This run uses the ASAP7 PDK with modified .lib files. The gates' delay, capacitance and power values were changed, so the results differ from those of the original ASAP7. The other PDK files (.lef, .gds, wire RC) are unchanged.

==> src/rtl/pc_sequencer.sv <==
`default_nettype none
// ============================================================================
//  Module      : pc_sequencer
//  Description : Program-counter sequencer with a fixed-priority next-PC
//                select (reset > redirect > stall > ret > call > sequential)
//                and a circular return-address stack for call/return
//                prediction.
//  Revision    : 1.0 - initial release
// ============================================================================
module pc_sequencer #(
  parameter int ADDR_WIDTH = 10,
  parameter int RESET_ADDR = 0,
  parameter int STEP       = 1,
  parameter int RAS_DEPTH  = 4
) (
  input  logic                          clock,
  input  logic                          reset,
  input  logic                          pc_write,
  input  logic                          redirect_valid,
  input  logic [ADDR_WIDTH-1:0]         redirect_addr,
  input  logic                          call,
  input  logic                          ret,
  output logic [ADDR_WIDTH-1:0]         pc_current,
  output logic [ADDR_WIDTH-1:0]         pc_plus,
  output logic [$clog2(RAS_DEPTH):0]    ras_count,
  output logic                          ras_empty,
  output logic                          ras_full,
  output logic                          ras_underflow
);

  localparam int PTR_W = $clog2(RAS_DEPTH);
  localparam int CNT_W = PTR_W + 1;

  localparam logic [ADDR_WIDTH-1:0] C_RESET_PC = ADDR_WIDTH'(RESET_ADDR);
  localparam logic [ADDR_WIDTH-1:0] C_STEP     = ADDR_WIDTH'(STEP);
  localparam logic [CNT_W-1:0]      C_FULL_CNT = CNT_W'(RAS_DEPTH);
  localparam logic [PTR_W-1:0]      C_PTR_ONE  = PTR_W'(1);
  localparam logic [CNT_W-1:0]      C_CNT_ONE  = CNT_W'(1);

  // Architectural state
  logic [ADDR_WIDTH-1:0] pc_q, pc_d;
  logic [PTR_W-1:0]      top_q, top_d;      // next free slot; top entry is top_q-1
  logic [CNT_W-1:0]      count_q, count_d;
  logic                  underflow_q, underflow_d;
  logic [ADDR_WIDTH-1:0] stack_q [RAS_DEPTH];

  // Stack write port
  logic                  wr_en;
  logic [PTR_W-1:0]      wr_idx;
  logic [ADDR_WIDTH-1:0] wr_data;

  // Helpers derived from registered state
  logic [ADDR_WIDTH-1:0] pc_plus_w;
  logic [PTR_W-1:0]      top_m1_w;
  logic                  empty_w;
  logic                  full_w;

  assign pc_plus_w = pc_q + C_STEP;          // wraps naturally at ADDR_WIDTH bits
  assign top_m1_w  = top_q - C_PTR_ONE;      // index of the most recent entry
  assign empty_w   = (count_q == '0);
  assign full_w    = (count_q == C_FULL_CNT);

  assign pc_current    = pc_q;
  assign pc_plus       = pc_plus_w;
  assign ras_count     = count_q;
  assign ras_empty     = empty_w;
  assign ras_full      = full_w;
  assign ras_underflow = underflow_q;

  // Next-state selection: fixed priority redirect > stall > ret > call > sequential
  always_comb begin
    pc_d        = pc_q;
    top_d       = top_q;
    count_d     = count_q;
    underflow_d = 1'b0;
    wr_en       = 1'b0;
    wr_idx      = top_q;
    wr_data     = pc_plus_w;

    if (redirect_valid) begin
      // Resolved branch wins over everything; the stack is left untouched.
      pc_d = redirect_addr;
    end else if (!pc_write) begin
      // Stall: hold PC and stack, ignore call/ret.
      pc_d = pc_q;
    end else if (ret) begin
      if (!empty_w) begin
        pc_d = stack_q[top_m1_w];
        if (call) begin
          // Pop and push in the same cycle collapse to replacing the top.
          wr_en  = 1'b1;
          wr_idx = top_m1_w;
        end else begin
          top_d   = top_m1_w;
          count_d = count_q - C_CNT_ONE;
        end
      end else begin
        // Return with nothing predicted: fall through and flag it.
        underflow_d = 1'b1;
        pc_d        = pc_plus_w;
        if (call) begin
          wr_en   = 1'b1;
          wr_idx  = top_q;
          top_d   = top_q + C_PTR_ONE;
          count_d = count_q + C_CNT_ONE;
        end
      end
    end else if (call) begin
      // Push; when full the slot at top_q is the oldest entry, so it is
      // overwritten and the count saturates.
      pc_d    = pc_plus_w;
      wr_en   = 1'b1;
      wr_idx  = top_q;
      top_d   = top_q + C_PTR_ONE;
      if (!full_w) begin
        count_d = count_q + C_CNT_ONE;
      end
    end else begin
      pc_d = pc_plus_w;
    end
  end

  // PC, stack pointer, occupancy and underflow pulse registers
  always_ff @(posedge clock) begin
    if (reset) begin
      pc_q        <= C_RESET_PC;
      top_q       <= '0;
      count_q     <= '0;
      underflow_q <= 1'b0;
    end else begin
      pc_q        <= pc_d;
      top_q       <= top_d;
      count_q     <= count_d;
      underflow_q <= underflow_d;
    end
  end

  // Stack entry storage; contents are invalidated by the count, never cleared
  always_ff @(posedge clock) begin
    if (wr_en && !reset) begin
      stack_q[wr_idx] <= wr_data;
    end
  end

endmodule
`default_nettype wire

==> config.mk <==
export PLATFORM = asap7
export DESIGN_NAME = pc_sequencer
export DESIGN_NICKNAME = d
export VERILOG_FILES = /design/src/rtl/pc_sequencer.sv
export SDC_FILE = /design/constraint.sdc
export NUM_CORES = 1
export LEC_CHECK = 0
export BUFFER_PORTS_ARGS = -buffer_cell BUFx2_ASAP7_75t_R
export CORE_MARGIN = 1.2
export CORE_UTILIZATION = 49
export CORNER = TC
export DETAILED_ROUTE_END_ITERATION = 7
export PLACE_DENSITY = 0.71
export SLEW_MARGIN = 40
export SYNTH_ARGS = -nofsm -noshare
export SYNTH_HDL_FRONTEND = slang
export SYNTH_SLANG_ARGS = --single-unit
export TC_NLDM_LIB_FILES = /design/modified/asap7sc7p5t_AO_RVT_TT_nldm_211120.lib /design/modified/asap7sc7p5t_INVBUF_RVT_TT_nldm_220122.lib /design/modified/asap7sc7p5t_OA_RVT_TT_nldm_211120.lib /design/modified/asap7sc7p5t_SIMPLE_RVT_TT_nldm_211120.lib /design/modified/asap7sc7p5t_SEQ_RVT_TT_nldm_220123.lib
==> constraint.sdc <==
# times in ps, capacitances in fF
create_clock -name clock -period 360 [get_ports clock]
set_input_delay 0 -clock clock [delete_from_list [all_inputs] [get_ports clock]]
set_output_delay 0 -clock clock [all_outputs]
set_load 2 [all_outputs]
==> asap7_excerpts/config.mk <==
# Excerpt of asap7/config.mk
# A value set with ?= is a default, which the design's own settings replace.
export DONT_USE_CELLS          = *x1p*_ASAP7* *xp*_ASAP7*
export DONT_USE_CELLS          += SDF* ICG*
export IO_PLACER_H             ?= M4
export IO_PLACER_V             ?= M5
export PLACE_DENSITY ?= 0.60
export MIN_ROUTING_LAYER       ?= M2
export MIN_CLK_ROUTING_LAYER   ?= M4
export MAX_ROUTING_LAYER       ?= M7
==> asap7_excerpts/tech.lef <==
# Excerpt of asap7/lef/asap7_tech_1x_201209.lef
LAYER M2
  TYPE ROUTING ;
  DIRECTION HORIZONTAL ;
  WIDTH 0.018 ;
  PITCH 0.045 0.036 ;
END M2
LAYER M3
  TYPE ROUTING ;
  DIRECTION VERTICAL ;
  PITCH 0.036 ;
  WIDTH 0.018 ;
END M3
LAYER M4
  TYPE ROUTING ;
  DIRECTION HORIZONTAL ;
  PITCH 0.048 ;
  WIDTH 0.024 ;
END M4
LAYER M5
  TYPE ROUTING ;
  DIRECTION VERTICAL ;
  PITCH 0.048 ;
  WIDTH 0.024 ;
END M5
LAYER M6
  TYPE ROUTING ;
  DIRECTION HORIZONTAL ;
  PITCH 0.064 ;
  WIDTH 0.032 ;
END M6
LAYER M7
  TYPE ROUTING ;
  DIRECTION VERTICAL ;
  PITCH 0.064 ;
  WIDTH 0.032 ;
  TYPE ROUTING ;
  DIRECTION VERTICAL ;
END M7
# Excerpt of asap7/lef/asap7sc7p5t_28_R_1x_220121a.lef
SITE asap7sc7p5t
  CLASS CORE ;
  SIZE 0.054 BY 0.270 ;
END asap7sc7p5t
==> asap7_excerpts/setRC.tcl <==
# Excerpt of asap7/setRC.tcl
# Resistance in kohm and capacitance in fF, per um of wire. Final timing uses extracted values instead.
set_layer_rc -layer M2 -resistance 4.62311E-02 -capacitance 1.84542E-01
set_layer_rc -layer M3 -resistance 3.63251E-02 -capacitance 1.53955E-01
set_layer_rc -layer M4 -resistance 2.03083E-02 -capacitance 1.89434E-01
set_layer_rc -layer M5 -resistance 1.93005E-02 -capacitance 1.71593E-01
set_layer_rc -layer M6 -resistance 1.18619E-02 -capacitance 1.76146E-01
set_layer_rc -layer M7 -resistance 1.25311E-02 -capacitance 1.47030E-01
set_wire_rc -signal -resistance 3.23151E-02 -capacitance 1.73323E-01
set_wire_rc -clock -resistance 5.13971E-02 -capacitance 1.44549E-01
==> asap7_excerpts/modified/cells.lib <==
/* modified .lib (not the original values) */
/* An excerpt, not the whole library; the values are the modified ones that the flow read. Cells:
   for some kinds of gate, the type with the most total area after synthesis of the first run. It
   also covers part of the worst setup path after layout of the first run. Delay tables are given
   for some arcs of that path, cut to the rows and columns near its slews and loads. Of an arc's
   conditions, only those that set its delay on the path are kept. Further tables are examples, with
   their first few index points only. All files have the units and conditions of the first.
   Everything else is left out. */
/* /design/modified/asap7sc7p5t_AO_RVT_TT_nldm_211120.lib (modified) */
library (asap7sc7p5t_AO_RVT_TT_nldm_211120) {
  delay_model : table_lookup;
  capacitive_load_unit (1,ff);
  leakage_power_unit : "1pW";
  time_unit : "1ps";
  voltage_unit : "1V";
  nom_voltage : 0.7;
  lu_table_template (delay_template_7x7_x1) {
    variable_1 : input_net_transition;
    variable_2 : total_output_net_capacitance;
  }
  cell (AO21x1_ASAP7_75t_R) {
    area : 0.08748;
    leakage_power () {
      value : 251.159;
    }
    pin (Y) {
      direction : output;
      function : "(A1 * A2) + (B)";
      timing () {
        related_pin : "A1";
        timing_sense : positive_unate;
        timing_type : combinational;
        cell_rise (delay_template_7x7_x1) {
          index_1 ("5, 10, 20");
          index_2 ("0.72, 1.44");
          values ( \
            "13.9677, 16.7091", \
            "14.8958, 17.6359", \
            "16.6006, 19.3436" \
          );
        }
      }
    }
    pin (A1) {
      direction : input;
      capacitance : 0.517103;
    }
    pin (A2) {
      direction : input;
      capacitance : 0.530119;
    }
    pin (B) {
      direction : input;
      capacitance : 0.530785;
    }
  }
}
/* /design/modified/asap7sc7p5t_INVBUF_RVT_TT_nldm_220122.lib (modified) */
library (asap7sc7p5t_INVBUF_RVT_TT_nldm_211120) {
  lu_table_template (delay_template_7x7_x1) {
    variable_1 : input_net_transition;
    variable_2 : total_output_net_capacitance;
  }
  cell (BUFx2_ASAP7_75t_R) {
    area : 0.0729;
    leakage_power () {
      value : 223.739;
    }
    pin (Y) {
      direction : output;
      function : "A";
      timing () {
        related_pin : "A";
        timing_sense : positive_unate;
        timing_type : combinational;
        cell_fall (delay_template_7x7_x1) {
          index_1 ("20, 40, 80");
          index_2 ("1.44, 2.88");
          values ( \
            "20.0208, 22.528", \
            "25.4279, 28.0741", \
            "32.8865, 35.7375" \
          );
        }
      }
    }
    pin (A) {
      direction : input;
      capacitance : 0.427423;
    }
  }
  cell (INVx1_ASAP7_75t_R) {
    area : 0.04374;
    leakage_power () {
      value : 84.412;
    }
    pin (Y) {
      direction : output;
      function : "!A";
      timing () {
        related_pin : "A";
        timing_sense : negative_unate;
        timing_type : combinational;
        cell_rise (delay_template_7x7_x1) {
          index_1 ("5, 10, 20");
          index_2 ("0.72, 1.44, 2.88");
          values ( \
            "6.90715, 9.84125, 15.5755", \
            "8.69936, 11.6159, 17.3129", \
            "11.5932, 15.2686, 21.1646" \
          );
        }
      }
    }
    pin (A) {
      direction : input;
      capacitance : 0.526939;
    }
  }
}
/* /design/modified/asap7sc7p5t_OA_RVT_TT_nldm_211120.lib (modified) */
library (asap7sc7p5t_OA_RVT_TT_nldm_211120) {
  lu_table_template (delay_template_7x7_x1) {
    variable_1 : input_net_transition;
    variable_2 : total_output_net_capacitance;
  }
  power_lut_template (power_template_7x7_x1) {
    variable_1 : input_transition_time;
    variable_2 : total_output_net_capacitance;
  }
  cell (OA21x2_ASAP7_75t_R) {
    area : 0.10206;
    leakage_power () {
      value : 357.422;
    }
    pin (Y) {
      direction : output;
      function : "(A1 * B) + (A2 * B)";
      timing () {
        related_pin : "A1";
        timing_sense : positive_unate;
        timing_type : combinational;
        cell_rise (delay_template_7x7_x1) {
          index_1 ("5, 10, 20");
          index_2 ("1.44, 2.88, 5.76");
          values ( \
            "32.8144, 38.5518, 48.5099", \
            "35.1805, 40.914, 50.8597", \
            "40.3304, 45.9768, 55.94" \
          );
        }
      }
      internal_power () {
        related_pin : "B";
        when : "(!A1 * A2)";
        rise_power (power_template_7x7_x1) {
          index_1 ("5, 10");
          index_2 ("1.44, 2.88");
          values ( \
            "0.259164, 0.271688", \
            "0.253639, 0.265786" \
          );
        }
      }
    }
    pin (A1) {
      direction : input;
      capacitance : 0.471481;
    }
    pin (A2) {
      direction : input;
      capacitance : 0.497157;
    }
    pin (B) {
      direction : input;
      capacitance : 0.486756;
    }
  }
}
/* /design/modified/asap7sc7p5t_SIMPLE_RVT_TT_nldm_211120.lib (modified) */
library (asap7sc7p5t_SIMPLE_RVT_TT_nldm_211120) {
  lu_table_template (delay_template_7x7_x1) {
    variable_1 : input_net_transition;
    variable_2 : total_output_net_capacitance;
  }
  power_lut_template (power_template_7x7_x1) {
    variable_1 : input_transition_time;
    variable_2 : total_output_net_capacitance;
  }
  cell (AND2x2_ASAP7_75t_R) {
    area : 0.08748;
    leakage_power () {
      value : 193.224;
    }
    pin (Y) {
      direction : output;
      function : "(A * B)";
      timing () {
        related_pin : "A";
        timing_sense : positive_unate;
        timing_type : combinational;
        cell_rise (delay_template_7x7_x1) {
          index_1 ("5, 10");
          index_2 ("1.44, 2.88");
          values ( \
            "18.8367, 22.3102", \
            "20.0109, 23.4739" \
          );
        }
      }
    }
    pin (A) {
      direction : input;
      capacitance : 0.43016;
    }
    pin (B) {
      direction : input;
      capacitance : 0.468427;
    }
  }
  cell (NAND2x1_ASAP7_75t_R) {
    area : 0.08748;
    leakage_power () {
      value : 157.837;
    }
    pin (Y) {
      direction : output;
      function : "(!A) + (!B)";
      timing () {
        related_pin : "A";
        timing_sense : negative_unate;
        timing_type : combinational;
        cell_rise (delay_template_7x7_x1) {
          index_1 ("5, 10");
          index_2 ("0.72, 1.44, 2.88");
          values ( \
            "10.1696, 13.0745, 18.7403", \
            "11.8506, 14.8509, 20.4979" \
          );
        }
      }
      internal_power () {
        related_pin : "B";
        rise_power (power_template_7x7_x1) {
          index_1 ("5, 10, 20");
          index_2 ("0.72, 1.44, 2.88");
          values ( \
            "0.248186, 0.258058, 0.266054", \
            "0.238422, 0.246157, 0.255104", \
            "0.228763, 0.234648, 0.243564" \
          );
        }
      }
    }
    pin (A) {
      direction : input;
      capacitance : 0.821852;
    }
    pin (B) {
      direction : input;
      capacitance : 0.821975;
    }
  }
  cell (NOR2x1_ASAP7_75t_R) {
    area : 0.08748;
    leakage_power () {
      value : 179.718;
    }
    pin (Y) {
      direction : output;
      function : "(!A * !B)";
      timing () {
        related_pin : "A";
        timing_sense : negative_unate;
        timing_type : combinational;
        cell_rise (delay_template_7x7_x1) {
          index_1 ("5, 10");
          index_2 ("0.72, 1.44");
          values ( \
            "15.2887, 19.9104", \
            "17.7655, 22.4238" \
          );
        }
      }
    }
    pin (A) {
      direction : input;
      capacitance : 0.720979;
    }
    pin (B) {
      direction : input;
      capacitance : 0.73237;
    }
  }
  cell (OR2x2_ASAP7_75t_R) {
    area : 0.08748;
    pin (Y) {
      direction : output;
      function : "(A) + (B)";
      timing () {
        related_pin : "B";
        timing_sense : positive_unate;
        timing_type : combinational;
        cell_fall (delay_template_7x7_x1) {
          index_1 ("20, 40, 80");
          index_2 ("1.44, 2.88");
          values ( \
            "32.786, 36.8953", \
            "39.9193, 44.0903", \
            "49.986, 54.3432" \
          );
        }
      }
    }
    pin (A) {
      direction : input;
      capacitance : 0.450978;
    }
    pin (B) {
      direction : input;
      capacitance : 0.46348;
    }
  }
  cell (OR3x1_ASAP7_75t_R) {
    area : 0.08748;
    leakage_power () {
      value : 113.604;
    }
    pin (Y) {
      direction : output;
      function : "(A) + (B) + (C)";
    }
    pin (A) {
      direction : input;
      capacitance : 0.526443;
    }
    pin (B) {
      direction : input;
      capacitance : 0.492225;
    }
    pin (C) {
      direction : input;
      capacitance : 0.49248;
    }
  }
  cell (OR4x1_ASAP7_75t_R) {
    area : 0.10206;
    pin (Y) {
      direction : output;
      function : "(A) + (B) + (C) + (D)";
      timing () {
        related_pin : "D";
        timing_sense : positive_unate;
        timing_type : combinational;
        cell_fall (delay_template_7x7_x1) {
          index_1 ("20, 40");
          index_2 ("0.72, 1.44");
          values ( \
            "47.4588, 52.3537", \
            "51.5534, 56.4341" \
          );
        }
      }
    }
    pin (A) {
      direction : input;
      capacitance : 0.530596;
    }
    pin (B) {
      direction : input;
      capacitance : 0.491151;
    }
    pin (C) {
      direction : input;
      capacitance : 0.487522;
    }
    pin (D) {
      direction : input;
      capacitance : 0.504836;
    }
  }
  cell (OR5x2_ASAP7_75t_R) {
    area : 0.13122;
    pin (Y) {
      direction : output;
      function : "(A) + (B) + (C) + (D) + (E)";
      timing () {
        related_pin : "B";
        timing_sense : positive_unate;
        timing_type : combinational;
        cell_fall (delay_template_7x7_x1) {
          index_1 ("20, 40, 80, 160");
          index_2 ("2.88, 5.76");
          values ( \
            "70.7546, 80.519", \
            "75.9899, 85.7629", \
            "86.6948, 96.6268", \
            "103.15, 113.335" \
          );
        }
      }
    }
    pin (A) {
      direction : input;
      capacitance : 0.460223;
    }
    pin (B) {
      direction : input;
      capacitance : 0.417835;
    }
    pin (C) {
      direction : input;
      capacitance : 0.416194;
    }
    pin (D) {
      direction : input;
      capacitance : 0.417545;
    }
    pin (E) {
      direction : input;
      capacitance : 0.450512;
    }
  }
  cell (XNOR2x1_ASAP7_75t_R) {
    area : 0.17496;
    pin (Y) {
      direction : output;
      function : "(A * B) + (!A * !B)";
      timing () {
        related_pin : "B";
        timing_sense : positive_unate;
        timing_type : combinational;
        when : "A";
        cell_fall (delay_template_7x7_x1) {
          index_1 ("10, 20");
          index_2 ("2.88, 5.76");
          values ( \
            "25.5345, 33.7989", \
            "28.9761, 37.2495" \
          );
        }
      }
    }
    pin (A) {
      direction : input;
      capacitance : 1.10928;
    }
    pin (B) {
      direction : input;
      capacitance : 1.10694;
    }
  }
  cell (XNOR2x2_ASAP7_75t_R) {
    area : 0.16038;
    leakage_power () {
      value : 413.94;
    }
    pin (Y) {
      direction : output;
      function : "(A * B) + (!A * !B)";
    }
    pin (A) {
      direction : input;
      capacitance : 0.710038;
    }
    pin (B) {
      direction : input;
      capacitance : 0.686454;
    }
  }
}
/* /design/modified/asap7sc7p5t_SEQ_RVT_TT_nldm_220123.lib (modified) */
library (asap7sc7p5t_SEQ_RVT_TT_nldm_220123) {
  lu_table_template (delay_template_7x7) {
    variable_1 : input_net_transition;
    variable_2 : total_output_net_capacitance;
  }
  power_lut_template (passive_power_template_7x1) {
    variable_1 : input_transition_time;
  }
  cell (DFFHQNx1_ASAP7_75t_R) {
    area : 0.2916;
    leakage_power () {
      value : 277.982;
    }
    pin (QN) {
      direction : output;
      function : "IQN";
      timing () {
        related_pin : "CLK";
        timing_sense : non_unate;
        timing_type : rising_edge;
        cell_fall (delay_template_7x7) {
          index_1 ("20, 40");
          index_2 ("2.88, 5.76");
          values ( \
            "58.1984, 69.5095", \
            "63.3197, 74.6327" \
          );
        }
      }
    }
    pin (CLK) {
      direction : input;
      capacitance : 0.313326;
      internal_power () {
        when : "(!D * !QN)";
        fall_power (passive_power_template_7x1) {
          index_1 ("5, 10");
          values ( \
            "0.74025, 0.735822" \
          );
        }
      }
    }
    pin (D) {
      direction : input;
      capacitance : 0.368823;
    }
    ff (IQN,IQNN) {
      clocked_on : "CLK";
      next_state : "!D";
    }
  }
}
# results with the modified .lib
After elaboration in Yosys (flattened, before gate mapping). Memory sizes are Yosys's and may differ from the RTL's. Index checks and enable logic that the tools add are counted.

Register bits after elaboration: 16. Bits in writable memories: 40. Input port bits: 16. Output and inout port bits: 26. Memories: 1.

$add $sub $neg: 5. Eq/ne operators: 4. Multiplexer cells: 25. Bitwise gates (word level): 3. Reductions and logical operators: 8.

Memories: stack_q (words 4, width 10, rd ports 1, clocked after Yosys merged registers in 0, wr ports 1, line 45) `logic [ADDR_WIDTH-1:0] stack_q [RAS_DEPTH];`.

Operators with widths (number): 2-to-1 mux 10 bit (4); 2-to-1 mux 2 bit (9); 2-to-1 mux 3 bit (6); adder 10 x 1 -> 10 bit (second input constant) (1); 2-to-1 mux 1 bit (6); AND reduction 6 bit (1); != test 2 bit (second input constant) (2); nonzero test 2 bit (2); OR reduction 4 bit (1); adder 3 x 1 -> 3 bit (second input constant) (1); equality test 3 bit (second input constant) (1); zero test 3 bit (1); != test 3 x 2 -> 1 bit (second input constant) (1); NOT 1 bit (3); AND reduction 3 bit (1); subtractor 3 x 1 -> 3 bit (second input constant) (1); adder 2 x 1 -> 2 bit (second input constant) (1); subtractor 2 x 1 -> 2 bit (second input constant) (1); logical AND 1 bit (1); zero test 1 bit (1).

Depth between registers and ports, before layout. Gate-level depths: netlist of the first run.

Depth after elaboration: 6. Gate-level depth with buffers: 8. Mapped depth without buffers: 6.

Worst setup path before layout of the first run. No wires, ideal clock.

Kind: reg2reg. Start: register pc_q[2] (netlist: pc_current[2]). End: memory stack_q[0][9]. Arrival: 282.6 ps. Required time: 341.3 ps. Path slack: 58.7 ps. Cell stages (with the launch flop): 6. Buffers on the path: 0. Cells stage by stage: DFFHQNx1 OR5x2 OR4x1 OR2x2 XNOR2x1 OA21x2.

Cells in the longest elaborated chain, start to end: 1.

RTL lines: start: declaration (line 41) `logic [ADDR_WIDTH-1:0] pc_q, pc_d;`; start signal: assignment (line 131) `pc_q <= pc_d;`; adder 10 x 1 -> 10 bit (line 58) `assign pc_plus_w = pc_q + C_STEP;`; named net pc_plus[9] (line 24) `output logic [ADDR_WIDTH-1:0] pc_plus,`; end: declaration (line 45).

The timed path passes the listed nets, and every way through them passes these cells.

Worst setup path in the final report of the first run.
Start: register pc_q[1] (netlist: pc_current[1]). End: output port pc_plus[9].

Cells in the longest elaborated chain, start to end: 1.

RTL lines (line): adder 10 x 1 -> 10 bit (58); end: declaration (24).

Every way passes these cells.

Cells and area after synthesis of the first run, for the excerpt's cell types.
Cells by type: DFFHQNx1 (number 56, area 16.330 um2); NAND2x1 (number 65, area 5.686 um2); OA21x2 (number 47, area 4.797 um2); BUFx2 (number 29, area 2.114 um2); INVx1 (number 37, area 1.618 um2); XNOR2x2 (number 8, area 1.283 um2); AND2x2 (number 13, area 1.137 um2); AO21x1 (number 12, area 1.050 um2); OR3x1 (number 12, area 1.050 um2); OR4x1 (number 5, area 0.510 um2); NOR2x1 (number 4, area 0.350 um2); OR2x2 (number 4, area 0.350 um2); XNOR2x1 (number 1, area 0.175 um2); OR5x2 (number 1, area 0.131 um2); types not in the excerpt (18) (number 75, area 8.821 um2); all cells (number 369, area 45.402 um2).

Worst setup path after layout of the first run, arc by arc. With extracted wires. A load is pins plus wire; the timer also models wire resistance, so a delay can differ from the table's value at that load.

Kind: reg2out. Launch clock arrival: 44.1 ps.

Arcs: DFFHQNx1 (pins CLK -> QN, edge in and out rise -> fall, wire delay to the input 0.0 ps, input slew 32.8 ps, fanout 6, output load 4.30 fF, cell delay 66.8 ps); OR5x2 (pins B -> Y, edge in and out fall -> fall, wire delay to the input 0.5 ps, input slew 42.0 ps, fanout 4, output load 3.84 fF, cell delay 79.3 ps); OR4x1 (pins D -> Y, edge in and out fall -> fall, wire delay to the input 1.1 ps, input slew 36.6 ps, fanout 2, output load 1.32 fF, cell delay 54.9 ps); OR2x2 (pins B -> Y, edge in and out fall -> fall, wire delay to the input 0.1 ps, input slew 22.3 ps, fanout 1, output load 1.14 fF, cell delay 32.7 ps); XNOR2x1 (pins B -> Y, edge in and out fall -> fall, wire delay to the input 0.1 ps, input slew 12.4 ps, fanout 6, output load 4.08 fF, cell delay 29.4 ps); BUFx2 (pins A -> Y, edge in and out fall -> fall, wire delay to the input 0.4 ps, input slew 31.7 ps, fanout 1, output load 2.18 fF, cell delay 24.4 ps).

Arrival: 334.0 ps. Required time: 360.0 ps. Path slack: 26.0 ps.

# results with the modified .lib
==> results of run 1 <==
-- synthesized netlist by cell type (all sizes together), types with 5 or more instances --
| cell | instances | area (um^2) |
|---|---|---|
| NAND2 | 65 | 5.69 |
| DFFHQN | 56 | 16.3 |
| OA21 | 47 | 4.80 |
| INV | 39 | 1.75 |
| BUF | 33 | 2.52 |
| OA211 | 27 | 3.15 |
| AND2 | 13 | 1.14 |
| AO21 | 13 | 1.15 |
| OR3 | 13 | 1.18 |
| XNOR2 | 9 | 1.46 |
| AO221 | 7 | 1.02 |
| OAI21 | 7 | 0.816 |
| AND4 | 6 | 0.612 |
| AND3 | 5 | 0.437 |
| AOI21 | 5 | 0.583 |
| OR4 | 5 | 0.510 |
-- report_power, final --
part	internal, mW	switching [mW]	total, mW
clock network	0.106	0.0451	0.151
logic	0.0967	0.0447	0.141
registers	0.294	0.0191	0.313
-- per-stage QoR --
stage                     util [%]  hold WS, ps  worst slack [ps]  power (mW)  cell area [um^2]
final                         56.9         5.35              26.0       0.606              51.4
after CTS                     56.9         4.54              26.5       0.607              51.4
after global routing          56.9         5.46              10.4       0.619              51.4
after floorplan                  -         21.3              58.7       0.443              45.4
after global placement        53.9         32.8              30.1       0.459              48.7
after detailed placement      53.9         32.6              30.7       0.460              48.7
-- timing repair --
item                                   CTS  global route
setup endpoints to repair                0             0
hold buffers                            19             0
endpoints found under the hold margin   11             0
setup buffers                            0             0
-- layer usage --
layer	vias up	wire [um]
M7	-	0
M2	1690	366
M6	0	0
M4	35	73
M1	1327	-
M3	168	403
M5	0	35
-- worst max-delay path, delay by kind of cell, from the launching register on --
| family | cells | cell delay, ps |
|---|---|---|
| xor gates and xnor gates | 1 | 29 |
| buffers and inverters | 1 | 24 |
| DFF | 1 | 67 |
| and+or+nand+nor | 3 | 167 |
-- sequential cells by signal, indices dropped and copies added (netlist names) --
| register | cells |
|---|---|
| pc_current | 10 |
| ras_count | 3 |
| ras_underflow | 1 |
| stack_q | 40 |
| top_q | 2 |
-- kinds of logic (layout without fill, tap and decap cells) --
group	Yosys count	count (layout)	share of synthesized area [%]
xor+xnor	11	11	3.92
compound gates	111	111	26.9
buf+inv	72	116	9.41
flops	56	56	36.0
simple gates	119	119	23.8
-- worst paths after layout --
kind | from | to | slack (ps) | cells after the start
worst min register to register | stack_q[0][2]$_DFFE_PP_ | stack_q[0][2]$_DFFE_PP_ | 68 | 2
worst min-delay path | redirect_valid | pc_current[5]$_SDFFE_PP0P_ | 5 | 3
worst max register to register | top_q[0]$_SDFFE_PP0P_ | stack_q[3][9]$_DFFE_PP_ | 28 | 6
worst max-delay path | pc_current[1]$_SDFFE_PP0P_ | pc_plus[9] | 26 | 5
-- cell type report --
cell class / count / area, um^2
Clock inverter: 1 / 0.0583
Inverter: 39 / 1.75
Clock buffer: 7 / 1.24
Sequential cell: 56 / 16.3
Fill cell: 486 / 38.9
Tap cell: 70 / 2.04
Timing Repair Buffer: 69 / 5.16
Multi-Input combinational cell: 241 / 24.8
==> results.json, run 1 <==
{
  "htreeDepth": 2,
  "ctsResizeCount": 0,
  "cts_tree": "built",
  "synth_cells": 369,
  "syn_area_per_cell_um2": 0.123,
  "p_leak_nw": 76.5,
  "clk_latency_ps": 46,
  "fin_crit_sh_pct": 92.8,
  "globalplace.congestion": 0.571,
  "drive_above_1_share_pct": 44.6,
  "yosys_warnings": 1,
  "clkTransAtPathRegs_ps": 33,
  "worstMarginPinSlew_ps": 127,
  "grt_pass1_wl_um": 1430,
  "cp_max_fo": 6,
  "drv_slew": 0,
  "use_m4_pct": 1.38,
  "layout_common_cells": "NAND2x1, BUFx2, DFFHQNx1, OA21x2, INVx1",
  "crit_type": "reg2out",
  "hold_viol": 0,
  "root_buffer": "BUFx2",
  "slowest_delay_ps": 79,
  "finClkSkew_ps": 4.86,
  "vias_per_cell": 6.67,
  "hp-class": "in2reg",
  "ant_nets": 0,
  "io_buffers": 41,
  "maxCapViolations": 0,
  "initial_core_util_pct": 50.3,
  "io_pins": 42,
  "grt.m2_usage_pct": 17.2,
  "crit_slowest_cell": "OR5x2",
  "grtUsageTotal_pct": 7.32,
  "worstPathCellList": "OR5x2, OR4x1, OR2x2, XNOR2x1, BUFx2",
  "core_area_um2": 90.3,
  "max-slew-margin-rel_pct": 60.4,
  "p_per_area_nw_per_um2": 11800,
  "syn_to_final_growth_pct": 13.2,
  "max-vdd-ir-drop_mv": 3.29,
  "seq_area_frac_synth_pct": 36.0,
  "synth-seq-cells": 56,
  "synth_top_flop_cell": "DFFHQNx1",
  "clkSinkCount": 56,
  "drtPass1Iterations": 4,
  "drc": 0,
  "run_status": "complete, no violations",
  "grtUsagem3_pct": 14.4,
  "crit_path_end_kind": "primary output",
  "finalNonFillerCells": 483,
  "dieWidth_um": 12.0,
  "layout.nets": 428,
  "fin_tns_setup_ps": 0,
  "grt_max_degree": 32,
  "num_antenna_cells": 0,
  "cts_buffers": 5,
  "clockBufferDepth": 2,
  "drtIter0Drc": 76,
  "fin_crit_ps": 334,
  "place_inst": 456,
  "grt_pass1_vias": 3062,
  "syn_area_um2": 45.4,
  "required_ps": 360,
  "vias": 3220,
  "rows": 35,
  "grt.busiest_layer": "M2",
  "crit_arrival_ps": 334,
  "rsz0062_at_grt": "no",
  "die_h_um": 12.0,
  "routedWlPerCell_um": 1.82,
  "setup_violations": 0,
  "fmax_mhz": 2990,
  "synthArstFlopShare_pct": 0,
  "synth_cell_types": 32,
  "dieArea_um2": 145,
  "dpl.hpwl_um": 627,
  "routed_wl_um": 879,
  "synth_nets": 385,
  "grt.overflow.total": 0,
  "crit_path_start_kind": "register"
}
No activity file was read; power rests on OpenSTA's default activity.
==> run 2: changes to the inputs <==
- PLACE_DENSITY: 0.71 -> 0.82
# results with the modified .lib
==> run 2 against run 1 <==
Die area stayed put. Sequential power hardly changed. Count of clock-buffer cells in the layout stayed put. Sequential cell count stayed put. Utilization is 0.86 points lower. Power is 11% lower. Combinational power hardly changed. Clock power is 47% lower. Worst setup slack worse by 6.7 ps. Final cell count is 0.41% lower. Critical path type is now reg2reg. Largest cell class unchanged. Highest routed layer unchanged.
==> results.json, run 2 (synthesized netlist as in run 1, its figures left out) <==
{
  "ctsResizeCount": 0,
  "min_path_cells": 3,
  "vias_per_cell": 6.92,
  "fmax_mhz": 2940,
  "rrSetupSlack_ps": 19,
  "intPower_uw": 429,
  "fin_crit_ps": 341,
  "layout_setup_ws_ps": 19.3,
  "globalplace.congestion": 0.571,
  "rsz0062_at_grt": "no",
  "dieWidth_um": 12.0,
  "use_m4_pct": 1.60,
  "hold_start": "redirect_valid",
  "clkSinkCount": 56,
  "rows": 35,
  "syn_to_final_growth_pct": 11.5,
  "whs_endpoint": "pc_current[5]$_SDFFE_PP0P_",
  "root_buffer": "BUFx2",
  "grt_pass1_wl_um": 1480,
  "max-vdd-ir-drop_mv": 3.04,
  "drtPass1Iterations": 3,
  "power.share.clock_pct": 15.0,
  "setup_violations": 0,
  "hold_viol": 0,
  "vias": 3327,
  "core_area_um2": 90.3,
  "drive_above_1_share_pct": 44.3,
  "timing.rr.end": "stack_q[1][9]$_DFFE_PP_",
  "grt.busiest_layer": "M2",
  "crit_arrival_ps": 372,
  "maxCapViolations": 0,
  "largest_reg_flops": 40,
  "fillCellCount": 448,
  "layout.nets": 426,
  "crit_path_start_kind": "register",
  "fin_crit_sh_pct": 94.6,
  "grtUsageTotal_pct": 7.54,
  "cts_buffers": 5,
  "final_common_cell": "BUFx2",
  "drtIter0Drc": 118,
  "layout_common_cells": "BUFx2, NAND2x1, DFFHQNx1, OA21x2, INVx1",
  "crit_path_end_kind": "register",
  "run_status": "complete, no violations",
  "pwr-share-comb_pct": 26.4,
  "grt.overflow.total": 0,
  "p_per_area_nw_per_um2": 10600,
  "io_pins": 42,
  "finClkSkew_ps": 5.23,
  "die_h_um": 12.0,
  "cp_max_fo": 23,
  "grt_max_degree": 24,
  "power.switching_uw": 108,
  "worstMarginPinSlew_ps": 133,
  "grt.m2_usage_pct": 17.1,
  "clk_latency_ps": 44,
  "dieArea_um2": 145,
  "ant_nets": 0,
  "r2r_start": "top_q[0]$_SDFFE_PP0P_",
  "hp-class": "in2reg",
  "max-slew-margin-rel_pct": 58.4,
  "dpl.hpwl_um": 644,
  "postCtsHoldBufs": 18,
  "crit_type": "reg2reg",
  "grtUsagem3_pct": 15.4,
  "drv_slew": 0,
  "routed_wl_um": 899,
  "required_ps": 391,
  "regMostFlops": "stack_q",
  "drc": 0,
  "htreeDepth": 2,
  "swShare_pct": 20.1,
  "cts_tree": "built",
  "fin_tns_setup_ps": 0,
  "num_antenna_cells": 0,
  "clockBufferDepth": 2,
  "io_buffers": 41,
  "grt_pass1_vias": 3118,
  "post-cts-setup-buffers": 0,
  "rr_worst_depth": 6,
  "p_seq_share_pct": 58.6,
  "routedWlPerCell_um": 1.87,
  "initial_core_util_pct": 50.3,
  "p_leak_nw": 74.2,
  "clkTransAtPathRegs_ps": 33,
  "place_ws_ps": 27.1
}
[run 2: cell types whose count changed in the layout (fill, tap and decap cells not counted)]
cell	previous run	this run
BUFx2	65	66
BUFx24	2	0
BUFx3	9	6
BUFx6f	0	2
[run 2: worst max path at each step]
stage,from,to,depth (start not counted)
finish,top_q[0]$_SDFFE_PP0P_,stack_q[1][9]$_DFFE_PP_,6
global route,top_q[0]$_SDFFE_PP0P_,stack_q[1][7]$_DFFE_PP_,6
CTS,pc_current[1]$_SDFFE_PP0P_,pc_plus[9],5
detailed placement,top_q[0]$_SDFFE_PP0P_,stack_q[1][7]$_DFFE_PP_,6
global placement,top_q[0]$_SDFFE_PP0P_,stack_q[1][5]$_DFFE_PP_,6
floorplan,pc_current[2]$_SDFFE_PP0P_,stack_q[0][9]$_DFFE_PP_,5
[run 2: power groups by stage]
stage                     logic (mW)  registers, mW  clock network [mW]
after floorplan                0.122          0.321                   0
after detailed placement       0.137          0.325                   0
after global routing           0.148          0.316              0.0862
after global placement         0.135          0.324                   0
final                          0.142          0.314              0.0802
after CTS                      0.142          0.314              0.0815
[run 2: final cells by class]
| type | count | area, um^2 | share of cell area [%] |
|---|---|---|---|
| timing repair buffer | 67 | 5.04 | 9.97 |
| clock buffer | 7 | 0.583 | 1.15 |
| inverter | 39 | 1.75 | 3.46 |
| multi-input combinational | 241 | 24.8 | 49.0 |
| clock inverter | 1 | 0.0583 | 0.115 |
| sequential | 56 | 16.3 | 32.3 |
| tap | 70 | 2.04 | 4.03 |
[run 2: per-stage QoR]
| stage | total power [mW] | cells | utilization (%) | hold slack [ps] | area (um^2) |
|---|---|---|---|---|---|
| after floorplan | 0.443 | 369 | - | 21.3 | 45.4 |
| after global placement | 0.459 | 454 | 53.8 | 32.0 | 48.6 |
| after detailed placement | 0.461 | 454 | 53.8 | 32.0 | 48.6 |
| after CTS | 0.537 | 480 | 55.9 | 0.0790 | 50.5 |
| after global routing | 0.550 | 481 | 56.0 | 3.51 | 50.6 |
| final | 0.536 | 481 | 56.0 | 4.36 | 50.6 |
[run 2: per-layer routing]
layer / up-vias / wire [um]
M1: 1323 / -
M5: 0 / 32
M3: 186 / 442
M6: 0 / 0
M7: - / 0
M4: 27 / 76
M2: 1791 / 348
[run 2: critical path, cell delays in order (launching register included)]
cell and delay (ps):
DFFHQNx1 79, BUFx6f 32, INVx1 30, OA211x2 79, OAI21x1 23, BUFx3 32
OA21x2 46
